## config.mk

```make
export PLATFORM = ihp-sg13g2
export DESIGN_NAME = sevenseg_decoder
export DESIGN_NICKNAME = d
export VERILOG_FILES = /design/src/rtl/sevenseg_decoder_pkg.sv /design/src/rtl/sevenseg_digit_decoder.sv /design/src/rtl/sevenseg_decoder.sv
export SDC_FILE = /design/constraint.sdc
export NUM_CORES = 1
export LEC_CHECK = 0
export BUFFER_PORTS_ARGS = -buffer_cell sg13g2_buf_4
export CORE_ASPECT_RATIO = 1.1
export CORE_MARGIN = 25
export CORE_UTILIZATION = 61
export DETAILED_ROUTE_END_ITERATION = 16
export PLACE_DENSITY = 0.83
export REMOVE_ABC_BUFFERS = 1
export SYNTH_ARGS = -nofsm -noshare
export SYNTH_HDL_FRONTEND = slang
export SYNTH_SLANG_ARGS = --single-unit
```

## constraint.sdc

```tcl
create_clock -name clk -period 3 [get_ports clk]
set_input_delay 0.6 -clock clk [delete_from_list [all_inputs] [get_ports clk]]
set_output_delay 0.6 -clock clk [all_outputs]
set_load 0.005 [all_outputs]
```

## src/rtl/sevenseg_decoder_pkg.sv

```systemverilog
// Shared constants for the seven-segment decoder: active-low segment codes,
// FSM state encoding and accumulator width.
package sevenseg_decoder_pkg;

    // Active-low segment codes for digits 0..9 (bit 7 is the decimal point, off = 1)
    localparam logic [7:0] SEG_0 = 8'hC0;
    localparam logic [7:0] SEG_1 = 8'hF9;
    localparam logic [7:0] SEG_2 = 8'hA4;
    localparam logic [7:0] SEG_3 = 8'hB0;
    localparam logic [7:0] SEG_4 = 8'h99;
    localparam logic [7:0] SEG_5 = 8'h92;
    localparam logic [7:0] SEG_6 = 8'h82;
    localparam logic [7:0] SEG_7 = 8'hF8;
    localparam logic [7:0] SEG_8 = 8'h80;
    localparam logic [7:0] SEG_9 = 8'h90;

    // Four decimal digits reach at most 9999, which fits in 14 bits without wrapping
    localparam int ACC_WIDTH = 14;

    typedef enum logic [2:0] {
        SDEC_IDLE = 3'd0,
        SDEC_D3   = 3'd1,
        SDEC_D2   = 3'd2,
        SDEC_D1   = 3'd3,
        SDEC_D0   = 3'd4,
        SDEC_DONE = 3'd5
    } sdec_state_t;

endpackage

```

## src/rtl/sevenseg_digit_decoder.sv

```systemverilog
// Combinational decode of one active-low segment byte into a decimal digit.
// Any pattern outside the ten legal codes (including a lit decimal point)
// reports valid = 0.
module sevenseg_digit_decoder
    import sevenseg_decoder_pkg::*;
(
    input  logic [7:0] seg_byte,
    output logic       valid,
    output logic [3:0] digit
);

    // Map each legal segment code to its digit; everything else is invalid
    always_comb begin
        valid = 1'b1;
        digit = 4'd0;
        case (seg_byte)
            SEG_0:   digit = 4'd0;
            SEG_1:   digit = 4'd1;
            SEG_2:   digit = 4'd2;
            SEG_3:   digit = 4'd3;
            SEG_4:   digit = 4'd4;
            SEG_5:   digit = 4'd5;
            SEG_6:   digit = 4'd6;
            SEG_7:   digit = 4'd7;
            SEG_8:   digit = 4'd8;
            SEG_9:   digit = 4'd9;
            default: valid = 1'b0;
        endcase
    end

endmodule

```

## src/rtl/sevenseg_decoder.sv

```systemverilog
// Sequential seven-segment word to binary converter. A captured 32-bit word
// (thousands byte first) is walked one digit per cycle with acc = acc*10 + d.
// Illegal bytes abort early; results above 255 are flagged and not loaded.
module sevenseg_decoder
    import sevenseg_decoder_pkg::*;
(
    input  logic        clk,
    input  logic        async_reset,
    input  logic        start,
    input  logic [31:0] data_input_sevensegs,
    output logic        busy,
    output logic        done,
    output logic [7:0]  data_output,
    output logic        error_invalid,
    output logic        error_overflow
);

    sdec_state_t state;
    sdec_state_t next_state;

    logic [31:0]          word_reg;
    logic [ACC_WIDTH-1:0] acc;
    logic [ACC_WIDTH-1:0] acc_mac;
    logic [7:0]           cur_byte;
    logic                 digit_valid;
    logic [3:0]           digit;

    logic load;
    logic acc_en;
    logic set_invalid;
    logic finish;

    // Pick the byte belonging to the digit state currently being processed
    always_comb begin
        cur_byte = word_reg[7:0];
        case (state)
            SDEC_D3: cur_byte = word_reg[31:24];
            SDEC_D2: cur_byte = word_reg[23:16];
            SDEC_D1: cur_byte = word_reg[15:8];
            SDEC_D0: cur_byte = word_reg[7:0];
            default: cur_byte = word_reg[7:0];
        endcase
    end

    sevenseg_digit_decoder u_digit (
        .seg_byte (cur_byte),
        .valid    (digit_valid),
        .digit    (digit)
    );

    // acc*10 as two shifts; acc is at most 999 whenever it is multiplied
    assign acc_mac = (acc << 3) + (acc << 1) + {{(ACC_WIDTH-4){1'b0}}, digit};

    // State register
    always_ff @(posedge clk) begin
        if (async_reset) begin
            state <= SDEC_IDLE;
        end else begin
            state <= next_state;
        end
    end

    // Next-state logic plus the datapath strobes that go with each transition
    always_comb begin
        next_state  = state;
        load        = 1'b0;
        acc_en      = 1'b0;
        set_invalid = 1'b0;
        finish      = 1'b0;
        case (state)
            SDEC_IDLE: begin
                if (start) begin
                    next_state = SDEC_D3;
                    load       = 1'b1;
                end
            end
            SDEC_D3, SDEC_D2, SDEC_D1, SDEC_D0: begin
                if (!digit_valid) begin
                    next_state  = SDEC_DONE;
                    set_invalid = 1'b1;
                end else begin
                    acc_en = 1'b1;
                    case (state)
                        SDEC_D3: next_state = SDEC_D2;
                        SDEC_D2: next_state = SDEC_D1;
                        SDEC_D1: next_state = SDEC_D0;
                        default: begin
                            next_state = SDEC_DONE;
                            finish     = 1'b1;
                        end
                    endcase
                end
            end
            SDEC_DONE: next_state = SDEC_IDLE;
            default:   next_state = SDEC_IDLE;
        endcase
    end

    // Word capture, accumulator and registered outputs; outputs reflect the
    // state being entered so done/busy/result line up with the DONE cycle
    always_ff @(posedge clk) begin
        if (async_reset) begin
            word_reg       <= '0;
            acc            <= '0;
            busy           <= 1'b0;
            done           <= 1'b0;
            data_output    <= '0;
            error_invalid  <= 1'b0;
            error_overflow <= 1'b0;
        end else begin
            busy <= (next_state != SDEC_IDLE);
            done <= (next_state == SDEC_DONE);
            if (load) begin
                word_reg       <= data_input_sevensegs;
                acc            <= '0;
                error_invalid  <= 1'b0;
                error_overflow <= 1'b0;
            end
            if (acc_en) begin
                acc <= acc_mac;
            end
            if (set_invalid) begin
                error_invalid <= 1'b1;
            end
            if (finish) begin
                if (acc_mac > ACC_WIDTH'(255)) begin
                    error_overflow <= 1'b1;
                end else begin
                    data_output <= acc_mac[7:0];
                end
            end
        end
    end

endmodule

```

==> metrics.csv, run 1 <==
metric;value;unit
run_status;finished, violations left;
failed_checks;max-fanout violations;
die_area;27300;sq um
cp_cell_sequence;buf_4 > mux2_1 > a221oi_1 > and4_1 > a22oi_1 > buf_1 > nand2_1 > o21ai_1 > nor4_2 > o21ai_1 > mux2_1 > nand4_1 > buf_1 > buf_1 > nand2b_1 > a21oi_1;
cp.required;3.21;ns
io_pins;47;
n_tap_cell;0;
placement.io_buffers;46;
cts_hold_buffers;0;
ys_dominant_reg_cell;sg13g2_dfrbpq_1;
worst_max_slew_margin_expressed_relative_to_the_limit;84.5;%
maxCapViolCount;0;
pwr-share-comb;12.9;%
vias_per_cell;6.14;
placementRows;31;
initialDrtViolationCount;521;
grt_first_pass_wirelength;26.1;mm
basic_gate_share_of_the_synthesized_area_counting_and_or_nand_and_nor_cells;30.2;%
yosys-top-cells-area;sg13g2_dfrbpq_1 (36%), sg13g2_nand2_1 (10%), sg13g2_a21oi_1 (9.3%);
post-synth-top-count-cell;sg13g2_nand2_1;
numPlacedInstances;711;
route.detailed.wl_per_inst;21.9;um
cell_internal_pwr;1.66;mW
grt_pass1_vias;4363;
power.clock.fraction;30.8;%
post_synth_mux_area_share;1.79;%
multi_input_comb_area;4590;sq um
layout.filler_cells;606;
crit_path_arrival_time;3.09;ns
post_route_cells_drive_above_1_share;10.7;%
synthesis_to_finish_area_growth;19.6;%
synth.top_cell.area_share;36.3;%
path_buf_inv;4;
post_dp_cell_area;9120;sq um
via_count_of_the_routed_design;4584;
cp_top_family;compound AO/OA/AOI/OAI gates;
post_synth_most_frequent_cells;sg13g2_nand2_1 (112), sg13g2_a21oi_1 (83), sg13g2_dfrbpq_1 (60), sg13g2_buf_1 (46), sg13g2_o21ai_1 (41);
timing.critical_path.mode_cell;sg13g2_buf_1;
yosysWarnings;1;
root_buffer;sg13g2_buf_4;
worst_skew_pair.late_latency;0.33;ns
slew_viol_final;0;
timing.critical_path.slowest_stage_cell;sg13g2_a221oi_1;
grt_use_total;8.13;%
worst_setup_path_start_kind;flop;
cts_buffer_depth;2;
endpoint_kind;flop;
stdcell_area;9690;sq um
switching_power;0.408;mW
fanout_violations;1;
switching_share;19.7;%
final_weighted_congestion_of_routability_driven_global_placement;0.492;
setup.worst_path.class;reg -> reg;
numCtsBuffers;17;
post_synthesis_sequential_element_count;60;
fin_worst_skew;0.00969;ns
area.sequential;2940;sq um
finalSetupViolCount;0;
yosysTopAreaCell;sg13g2_dfrbpq_1;
xor_and_xnor_area_share_after_synthesis;5.20;%
timing.hold.ws;0.299;ns
final_worst_path_period_share;96.2;%
synth.cell_area;8100;sq um
vert_die_dim;171;um
clkTransAtPathRegs;0.03;ns
number_of_iterations_in_the_first_detailed_routing_pass;5;
grt-ovfl-total;0;
die_w;160;um
synth-compound-area-share;19.2;%
finalWorstPathRequiredPeriod;2.89;ns
layout.nets;780;
path_max_fanout;7;
synth_area_per_cell;13.4;sq um
place.detailed.hpwl;12.8;mm
route.antenna.remaining_nets;0;
synthesis.instances;603;
cts-htree-levels;4;
timing.critical_path.slowest_cell_delay;0.35;ns
antenna_cells_inserted;0;
synth_comb_area_leader;simple AND/OR/NAND/NOR gates;
timing.hold.worst.class;reg -> reg;
floorplan.initialDensity;63.2;%
core_area;12800;sq um
sequentialPowerShare;56.3;%
synth_sequential_area_ratio;36.3;%
finalNonFillerCells;747;
grt_start_max_net_pins;17;
ir_worst_vdd;3.98;mV
largest_register_ffs;32;
grt_antenna_before_repair;0;
netlist-cell-type-count;35;
timing_hold_violations_final;0;
totalWireLength;16.4;mm
total_power_per_unit_cell_area;214;nW/um^2
clock_sink_count;60;
remaining_drc_errors;0;
power_leakage;249;nW
tightestPinTransition;0.389;ns
max_freq;0.347;GHz
cts_tree;built;
routing by layer:
layer	GRT usage [%]	wire [um]
Metal2	22.8	9220
Metal3	11.0	6290
Metal4	0.253	839
Metal5	0	0
stage by stage:
| step | power [mW] | setup WS, ns | util (%) | TNS (ns) |
|---|---|---|---|---|
| floorplan | 1.32 | 0.118 | - | 0 |
| global placement | 1.42 | 0.236 | 71.1 | 0 |
| detailed placement | 1.43 | 0.0817 | 71.1 | 0 |
| CTS | 2.07 | 0.0584 | 74.3 | 0 |
| global route | 2.15 | -0.0541 | 75.5 | -0.247 |
| finish | 2.07 | 0.115 | 75.5 | 0 |
cells in the final DEF (no fill, tap or decap), drive strengths merged, types with 4 or more instances in the layout:
| cell type | instances |
|---|---|
| or3 | 4 |
| tiehi | 60 |
| or2 | 10 |
| nor4 | 10 |
| nor3 | 16 |
| o21ai | 41 |
| and2 | 6 |
| buf | 137 |
| nor2b | 15 |
| a221oi | 9 |
| xor2 | 5 |
| xnor2 | 24 |
| a21oi | 83 |
| mux2 | 8 |
| and3 | 10 |
| a21o | 15 |
| a22oi | 10 |
| nor2 | 27 |
| nand2 | 112 |
| inv | 18 |
| nand3b | 8 |
| nand2b | 20 |
| nand3 | 32 |
| dfrbpq | 60 |
power by group through the flow:
| stage | combinational [mW] | clock, mW | sequential, mW |
|---|---|---|---|
| floorplan | 0.145 | 0 | 1.18 |
| global placement | 0.243 | 0 | 1.18 |
| detailed placement | 0.252 | 0 | 1.18 |
| CTS | 0.254 | 0.648 | 1.17 |
| global route | 0.295 | 0.685 | 1.17 |
| finish | 0.267 | 0.639 | 1.17 |
worst min-delay path: stages, from the launching register on:
cell and delay [ns]:
sg13g2_dfrbpq_1 0.18, sg13g2_nand2_1 0.04, sg13g2_a21oi_1 0.05
kinds of logic after synthesis:
group | count (synthesis)
multiplexers | 8
AO/OA/AOI/OAI | 158
XOR/XNOR | 29
other | 1
buffers and inverters | 70
flip-flops | 60
AND/OR/NAND/NOR | 277
final cells by class:
class	count	share of cell area, %
Clock inverter	4	0.225
Clock buffer	17	4.05
Tie cell	60	4.50
Timing Repair Buffer	120	12.7
Sequential cell	60	30.3
Inverter	14	0.787
Multi-Input combinational cell	472	47.4
final timing paths:
path	start	to	slack [ns]	cells past startpoint
min	data_output[3]$_SDFFE_PP0P_	data_output[3]$_SDFFE_PP0P_	0.30	2
max	state[0]$_SDFF_PP0_	data_output[2]$_SDFFE_PP0P_	0.11	16
max reg2reg	state[0]$_SDFF_PP0_	data_output[2]$_SDFFE_PP0P_	0.11	16
min reg2reg	data_output[3]$_SDFFE_PP0P_	data_output[3]$_SDFFE_PP0P_	0.30	2
timing repair:
action / in CTS / in global routing
gates resized for setup: 0 / 7
setup endpoints to repair: 0 / 8
setup buffers: 0 / 15
Power figures use the tool's default switching activity.
==> run 2, diff against run 1 <==
REMOVE_ABC_BUFFERS = default   (was 1)
==> metrics.csv, run 2 (synthesized netlist as in run 1, its figures left out) <==
metric;value;unit
die_w;160;um
fanout_violations;1;
vias_per_cell;6.30;
ir_worst_vdd;2.42;mV
run_status;finished, violations left;
finalWorstPathRequiredPeriod;2.87;ns
root_buffer;sg13g2_buf_4;
placementRows;31;
final_layout_setup_total_negative_slack;0;ns
area.sequential;2940;sq um
via_count_of_the_routed_design;4780;
total_power;2.08;mW
floorplan.initialDensity;63.2;%
timing.critical_path.slowest_stage_cell;sg13g2_or3_1;
synthesis_to_finish_area_growth;20.8;%
place.detailed.hpwl;13.6;mm
n_tap_cell;0;
cp_cell_sequence;buf_2 > buf_1 > nand3b_1 > a21oi_1 > a221oi_1 > or3_1 > nor4_2 > xnor2_1 > a22oi_1 > buf_4 > nor4_2 > o21ai_1 > mux2_1 > nand4_1 > buf_4 > buf_1 > nand2b_1 > a21oi_1;
layout.nets;792;
hold_depth;2;
holdPathEnd;data_output[1]$_SDFFE_PP0P_;
clock_sink_count;60;
path_max_fanout;8;
grt_use_total;8.58;%
grt_start_max_net_pins;17;
vert_die_dim;171;um
layout.filler_cells;604;
grt-ovfl-total;0;
timing_hold_violations_final;0;
largest_register_ffs;32;
slew_viol_final;0;
fin_worst_skew;0.0103;ns
finalSetupViolCount;0;
cell_internal_pwr;1.67;mW
tightestPinTransition;0.394;ns
power_leakage;241;nW
rr_endpoint;data_output[3]$_SDFFE_PP0P_;
worst_max_slew_margin_expressed_relative_to_the_limit;84.3;%
switching_share;19.9;%
timing.critical_path.slowest_cell_delay;0.24;ns
failed_checks;max-fanout violations;
mostFrequentLayoutCell;sg13g2_nand2_1;
io_pins;47;
setup.worst_path.class;reg -> reg;
final_worst_path_period_share;95.5;%
antenna_cells_inserted;0;
worst_skew_pair.late_latency;0.33;ns
cts_tree;built;
r2r_path_start;state[0]$_SDFF_PP0_;
placement.io_buffers;46;
crit_path_arrival_time;3.07;ns
route.antenna.remaining_nets;0;
die_area;27300;sq um
remaining_drc_errors;0;
initialDrtViolationCount;470;
timing.hold.worst.class;reg -> reg;
power.clock.fraction;30.6;%
worst_setup_path_start_kind;flop;
grt_antenna_before_repair;0;
reg2reg_setup_slack;0.13;ns
route.detailed.wl_per_inst;23.1;um
pwr-share-comb;13.2;%
path_buf_inv;5;
cp_top_family;simple AND/OR/NAND/NOR gates;
cts-htree-levels;4;
number_of_iterations_in_the_first_detailed_routing_pass;5;
grt_first_pass_wirelength;27.5;mm
switching_power;0.415;mW
post_route_cells_drive_above_1_share;10.7;%
worstHoldStart;data_output[1]$_SDFFE_PP0P_;
numCtsBuffers;17;
cts_buffer_depth;2;
multi_input_comb_area;4600;sq um
worstRegToRegCells;18;
cts_hold_buffers;0;
core_area;12800;sq um
grt_pass1_vias;4405;
totalWireLength;17.5;mm
maxCapViolCount;0;
cp.required;3.20;ns
total_power_per_unit_cell_area;213;nW/um^2
stdcell_area;9790;sq um
sequentialPowerShare;56.2;%
endpoint_kind;flop;
most-common-layout-cells;sg13g2_nand2_1 (112), sg13g2_a21oi_1 (83), sg13g2_buf_1 (80);
post_dp_cell_area;9130;sq um
final_weighted_congestion_of_routability_driven_global_placement;0.498;
max_freq;0.349;GHz
clkTransAtPathRegs;0.03;ns
[run 2: area by class of cell]
cell class | count | share of cell area, %
Clock buffer | 17 | 4.01
Tie cell | 60 | 4.45
Sequential cell | 60 | 30.0
Timing Repair Buffer | 132 | 13.5
Clock inverter | 4 | 0.223
Inverter | 14 | 0.779
Multi-Input combinational cell | 472 | 47.0
[run 2: stage by stage]
stage          utilization (%)  setup slack [ns]  instances  hold slack (ns)
2_1_floorplan                -             0.580        662            0.275
5_1_grt                   76.3           -0.0306        759            0.316
6_report                  76.3             0.134        759            0.298
4_1_cts                   74.4            0.0252        733            0.300
3_3_place_gp              71.2             0.274        712            0.288
3_5_place_dp              71.2            0.0358        712            0.292
[run 2: worst register-to-register path: cells and delay by family, from the launching register on]
family / cells / stage delay, ns
and+or+nand+nor: 6 / 0.94
buffers and inverters: 5 / 0.62
AOI/OAI and AO/OA: 5 / 0.59
DFF: 1 / 0.23
xor gates and xnor gates: 1 / 0.18
muxes: 1 / 0.18
[run 2: power by group through the flow]
stage	Clock, mW	Sequential (mW)	Combinational, mW
after floorplan	0	1.17	0.191
after global placement	0	1.18	0.245
after detailed placement	0	1.18	0.255
after CTS	0.648	1.17	0.256
after global routing	0.681	1.17	0.304
final	0.637	1.17	0.274
[run 2: layer usage]
metal	vias up	GRT usage [%]	routed length, um
Metal1	2370	-	-
Metal2	2160	24.5	9620
Metal3	248	11.3	6480
Metal4	2	0.320	1420
Metal5	-	0	14
[run 2: worst max-delay path by stage]
stage,from,slack [ns],end,depth (start not counted)
floorplan,state[0]$_SDFF_PP0_,0.58,data_output[6]$_SDFFE_PP0P_,18
global placement,state[0]$_SDFF_PP0_,0.27,data_output[3]$_SDFFE_PP0P_,14
detailed placement,state[0]$_SDFF_PP0_,0.04,data_output[3]$_SDFFE_PP0P_,16
CTS,state[0]$_SDFF_PP0_,0.03,data_output[3]$_SDFFE_PP0P_,16
global route,state[0]$_SDFF_PP0_,-0.03,acc[4]$_SDFFE_PP0P_,23
finish,state[0]$_SDFF_PP0_,0.13,data_output[3]$_SDFFE_PP0P_,18
[run 2: repair_timing]
action	in CTS	in global routing
setup buffers	0	26
endpoints found under the setup margin	0	8
gates resized for setup	0	3
==> run 3, diff against run 2 <==
CELL_PAD_IN_SITES_DETAIL_PLACEMENT = 1   (was default)
CELL_PAD_IN_SITES_GLOBAL_PLACEMENT = 2   (was default)
CORE_UTILIZATION = 38   (was 61)
PLACE_DENSITY = default   (was 0.83)
PLACE_DENSITY_LB_ADDON = 0.1   (was default)
==> metrics.csv, run 3 (synthesized netlist as in run 1, its figures left out) <==
metric;value;unit
metal3_wirelength;7.30;mm
finalNonFillerCells;759;
slew_viol_final;0;
run_status;finished, violations left;
fanout_violations;1;
cts_buffer_depth;2;
number_of_iterations_in_the_first_detailed_routing_pass;4;
grt_antenna_before_repair;0;
placement.io_buffers;46;
post_route_cells_drive_above_1_share;11.5;%
path_max_fanout;8;
max_freq;0.354;GHz
layout.filler_cells;1537;
area.sequential;2940;sq um
timing.critical_path.slowest_stage_cell;sg13g2_dfrbpq_2;
setup_slack;0.175;ns
timing.hold.worst.class;reg -> reg;
crit_path_arrival_time;2.98;ns
worst_skew_pair.late_latency;0.30;ns
finalWorstPathRequiredPeriod;2.83;ns
layout.nets;792;
stdcell_area;10200;sq um
die_w;189;um
floorplan.initialDensity;38.6;%
fin_worst_skew;0.0266;ns
core_area;21000;sq um
n_tap_cell;0;
vert_die_dim;203;um
grt_start_max_net_pins;17;
power_leakage;653;nW
failed_checks;max-fanout violations;
cts-htree-levels;4;
antenna_cells_inserted;0;
grt-ovfl-total;0;
maxCapViolCount;0;
cts_tree;built;
cts_hold_buffers;0;
numCtsBuffers;17;
grt_first_pass_wirelength;29.8;mm
initialDrtViolationCount;278;
route.detailed.wl_per_inst;25.3;um
numPlacedInstances;713;
endpoint_kind;flop;
final_worst_path_period_share;94.2;%
setup.worst_path.class;reg -> reg;
total_power_per_unit_cell_area;251;nW/um^2
grt_pass1_vias;4633;
root_buffer;sg13g2_buf_8;
timing.hold.ws;0.298;ns
placementRows;40;
cp.required;3.16;ns
route.antenna.remaining_nets;0;
metal2Wirelength;10.9;mm
totalWireLength;19.2;mm
vias_per_cell;6.01;
post_dp_cell_area;9150;sq um
worst_setup_path_start_kind;flop;
timing.critical_path.slowest_cell_delay;0.23;ns
place_ws;-0.0444;ns
cp_cell_sequence;buf_8 > buf_1 > nand3b_1 > a21oi_1 > a221oi_1 > or3_1 > buf_1 > nand3b_1 > buf_4 > a21oi_1 > a22oi_1 > buf_1 > or4_1 > a21o_1 > a22oi_1 > nand4_1 > buf_2 > buf_2 > nand2b_1 > a21oi_1;
place.detailed.hpwl;15.2;mm
remaining_drc_errors;0;
timing_hold_violations_final;0;
cp_top_family;simple AND/OR/NAND/NOR gates;
worst_max_slew_margin_expressed_relative_to_the_limit;83.2;%
die_area;38400;sq um
largest_register_ffs;32;
clkTransAtPathRegs;0.03;ns
path_buf_inv;7;
finalSetupViolCount;0;
tightestPinTransition;0.422;ns
final_weighted_congestion_of_routability_driven_global_placement;0.503;
ir_worst_vdd;8.61;mV
clock_sink_count;60;
metal4WireLength;1.01;mm
synthesis_to_finish_area_growth;25.6;%
most-common-layout-cells;sg13g2_nand2_1 (112), sg13g2_a21oi_1 (82), sg13g2_buf_1 (76);
grt_use_total;6.69;%
mostFrequentLayoutCell;sg13g2_nand2_1;
via_count_of_the_routed_design;4565;
io_pins;47;
multi_input_comb_area;4600;sq um
## run 3: cell types whose count changed in the layout (fill, tap and decap cells not counted), moves of 2 or more
| cell | change |
|---|---|
| sg13g2_buf_16 | +16 |
| sg13g2_buf_1 | -4 |
| sg13g2_buf_8 | -14 |
| sg13g2_buf_2 | +2 |
## run 3: cell type report
| cell class | count | share of cell area [%] |
|---|---|---|
| clock buffer | 17 | 7.36 |
| timing repair buffer | 132 | 13.3 |
| inverter | 14 | 0.749 |
| clock inverter | 4 | 0.214 |
| multi-input combinational | 472 | 45.2 |
| sequential | 60 | 28.9 |
| tie | 60 | 4.28 |
## run 3: repair_timing
action                     CTS  global route
setup endpoints to repair    4             8
setup buffers                4            21
gates resized for setup      0             7
pin swaps                    4            12
## run 3: power by group
group          switching (mW)  total [mW]  internal [mW]
combinational           0.162       0.286          0.123
sequential             0.0239        1.17           1.15
clock                   0.300        1.10          0.801
## run 3: worst paths after layout
| check | from | endpoint | slack [ns] | cells after the start |
|---|---|---|---|---|
| worst max-delay path | state[0]$_SDFF_PP0_ | data_output[1]$_SDFFE_PP0P_ | 0.17 | 20 |
| worst min-delay path | data_output[4]$_SDFFE_PP0P_ | data_output[4]$_SDFFE_PP0P_ | 0.30 | 2 |
| worst max register to register | state[0]$_SDFF_PP0_ | data_output[1]$_SDFFE_PP0P_ | 0.17 | 20 |
| worst min register to register | data_output[4]$_SDFFE_PP0P_ | data_output[4]$_SDFFE_PP0P_ | 0.30 | 2 |
## run 3: through the flow
step                      utilization [%]  setup TNS [ns]  power, mW
after detailed placement             43.6         -0.0852       1.45
after global routing                 48.5          -0.958       2.66
after global placement               43.6               0       1.44
after CTS                            47.5               0       2.56
after floorplan                         -               0       1.36
final                                48.5               0       2.56
## run 3: metal layers
| metal | global-route usage (%) | share of wire [%] |
|---|---|---|
| Metal3 | 9.15 | 38 |
| Metal2 | 18.7 | 57 |
| Metal5 | 0 | 0 |
| Metal4 | 0.0345 | 5.2 |
## run 3: worst reg2reg max path, stage by stage (launching register included)
cell,delay (ns)
sg13g2_dfrbpq_2,0.23
sg13g2_buf_8,0.11
sg13g2_buf_1,0.10
sg13g2_nand3b_1,0.11
sg13g2_a21oi_1,0.14
sg13g2_a221oi_1,0.11
sg13g2_or3_1,0.21
sg13g2_buf_1,0.10
sg13g2_nand3b_1,0.11
sg13g2_buf_4,0.10
sg13g2_a21oi_1,0.11
sg13g2_a22oi_1,0.14
sg13g2_buf_1,0.12
sg13g2_or4_1,0.21
sg13g2_a21o_1,0.13
sg13g2_a22oi_1,0.10
sg13g2_nand4_1,0.11
sg13g2_buf_2,0.13
sg13g2_buf_2,0.12
sg13g2_nand2b_1,0.10
sg13g2_a21oi_1,0.09
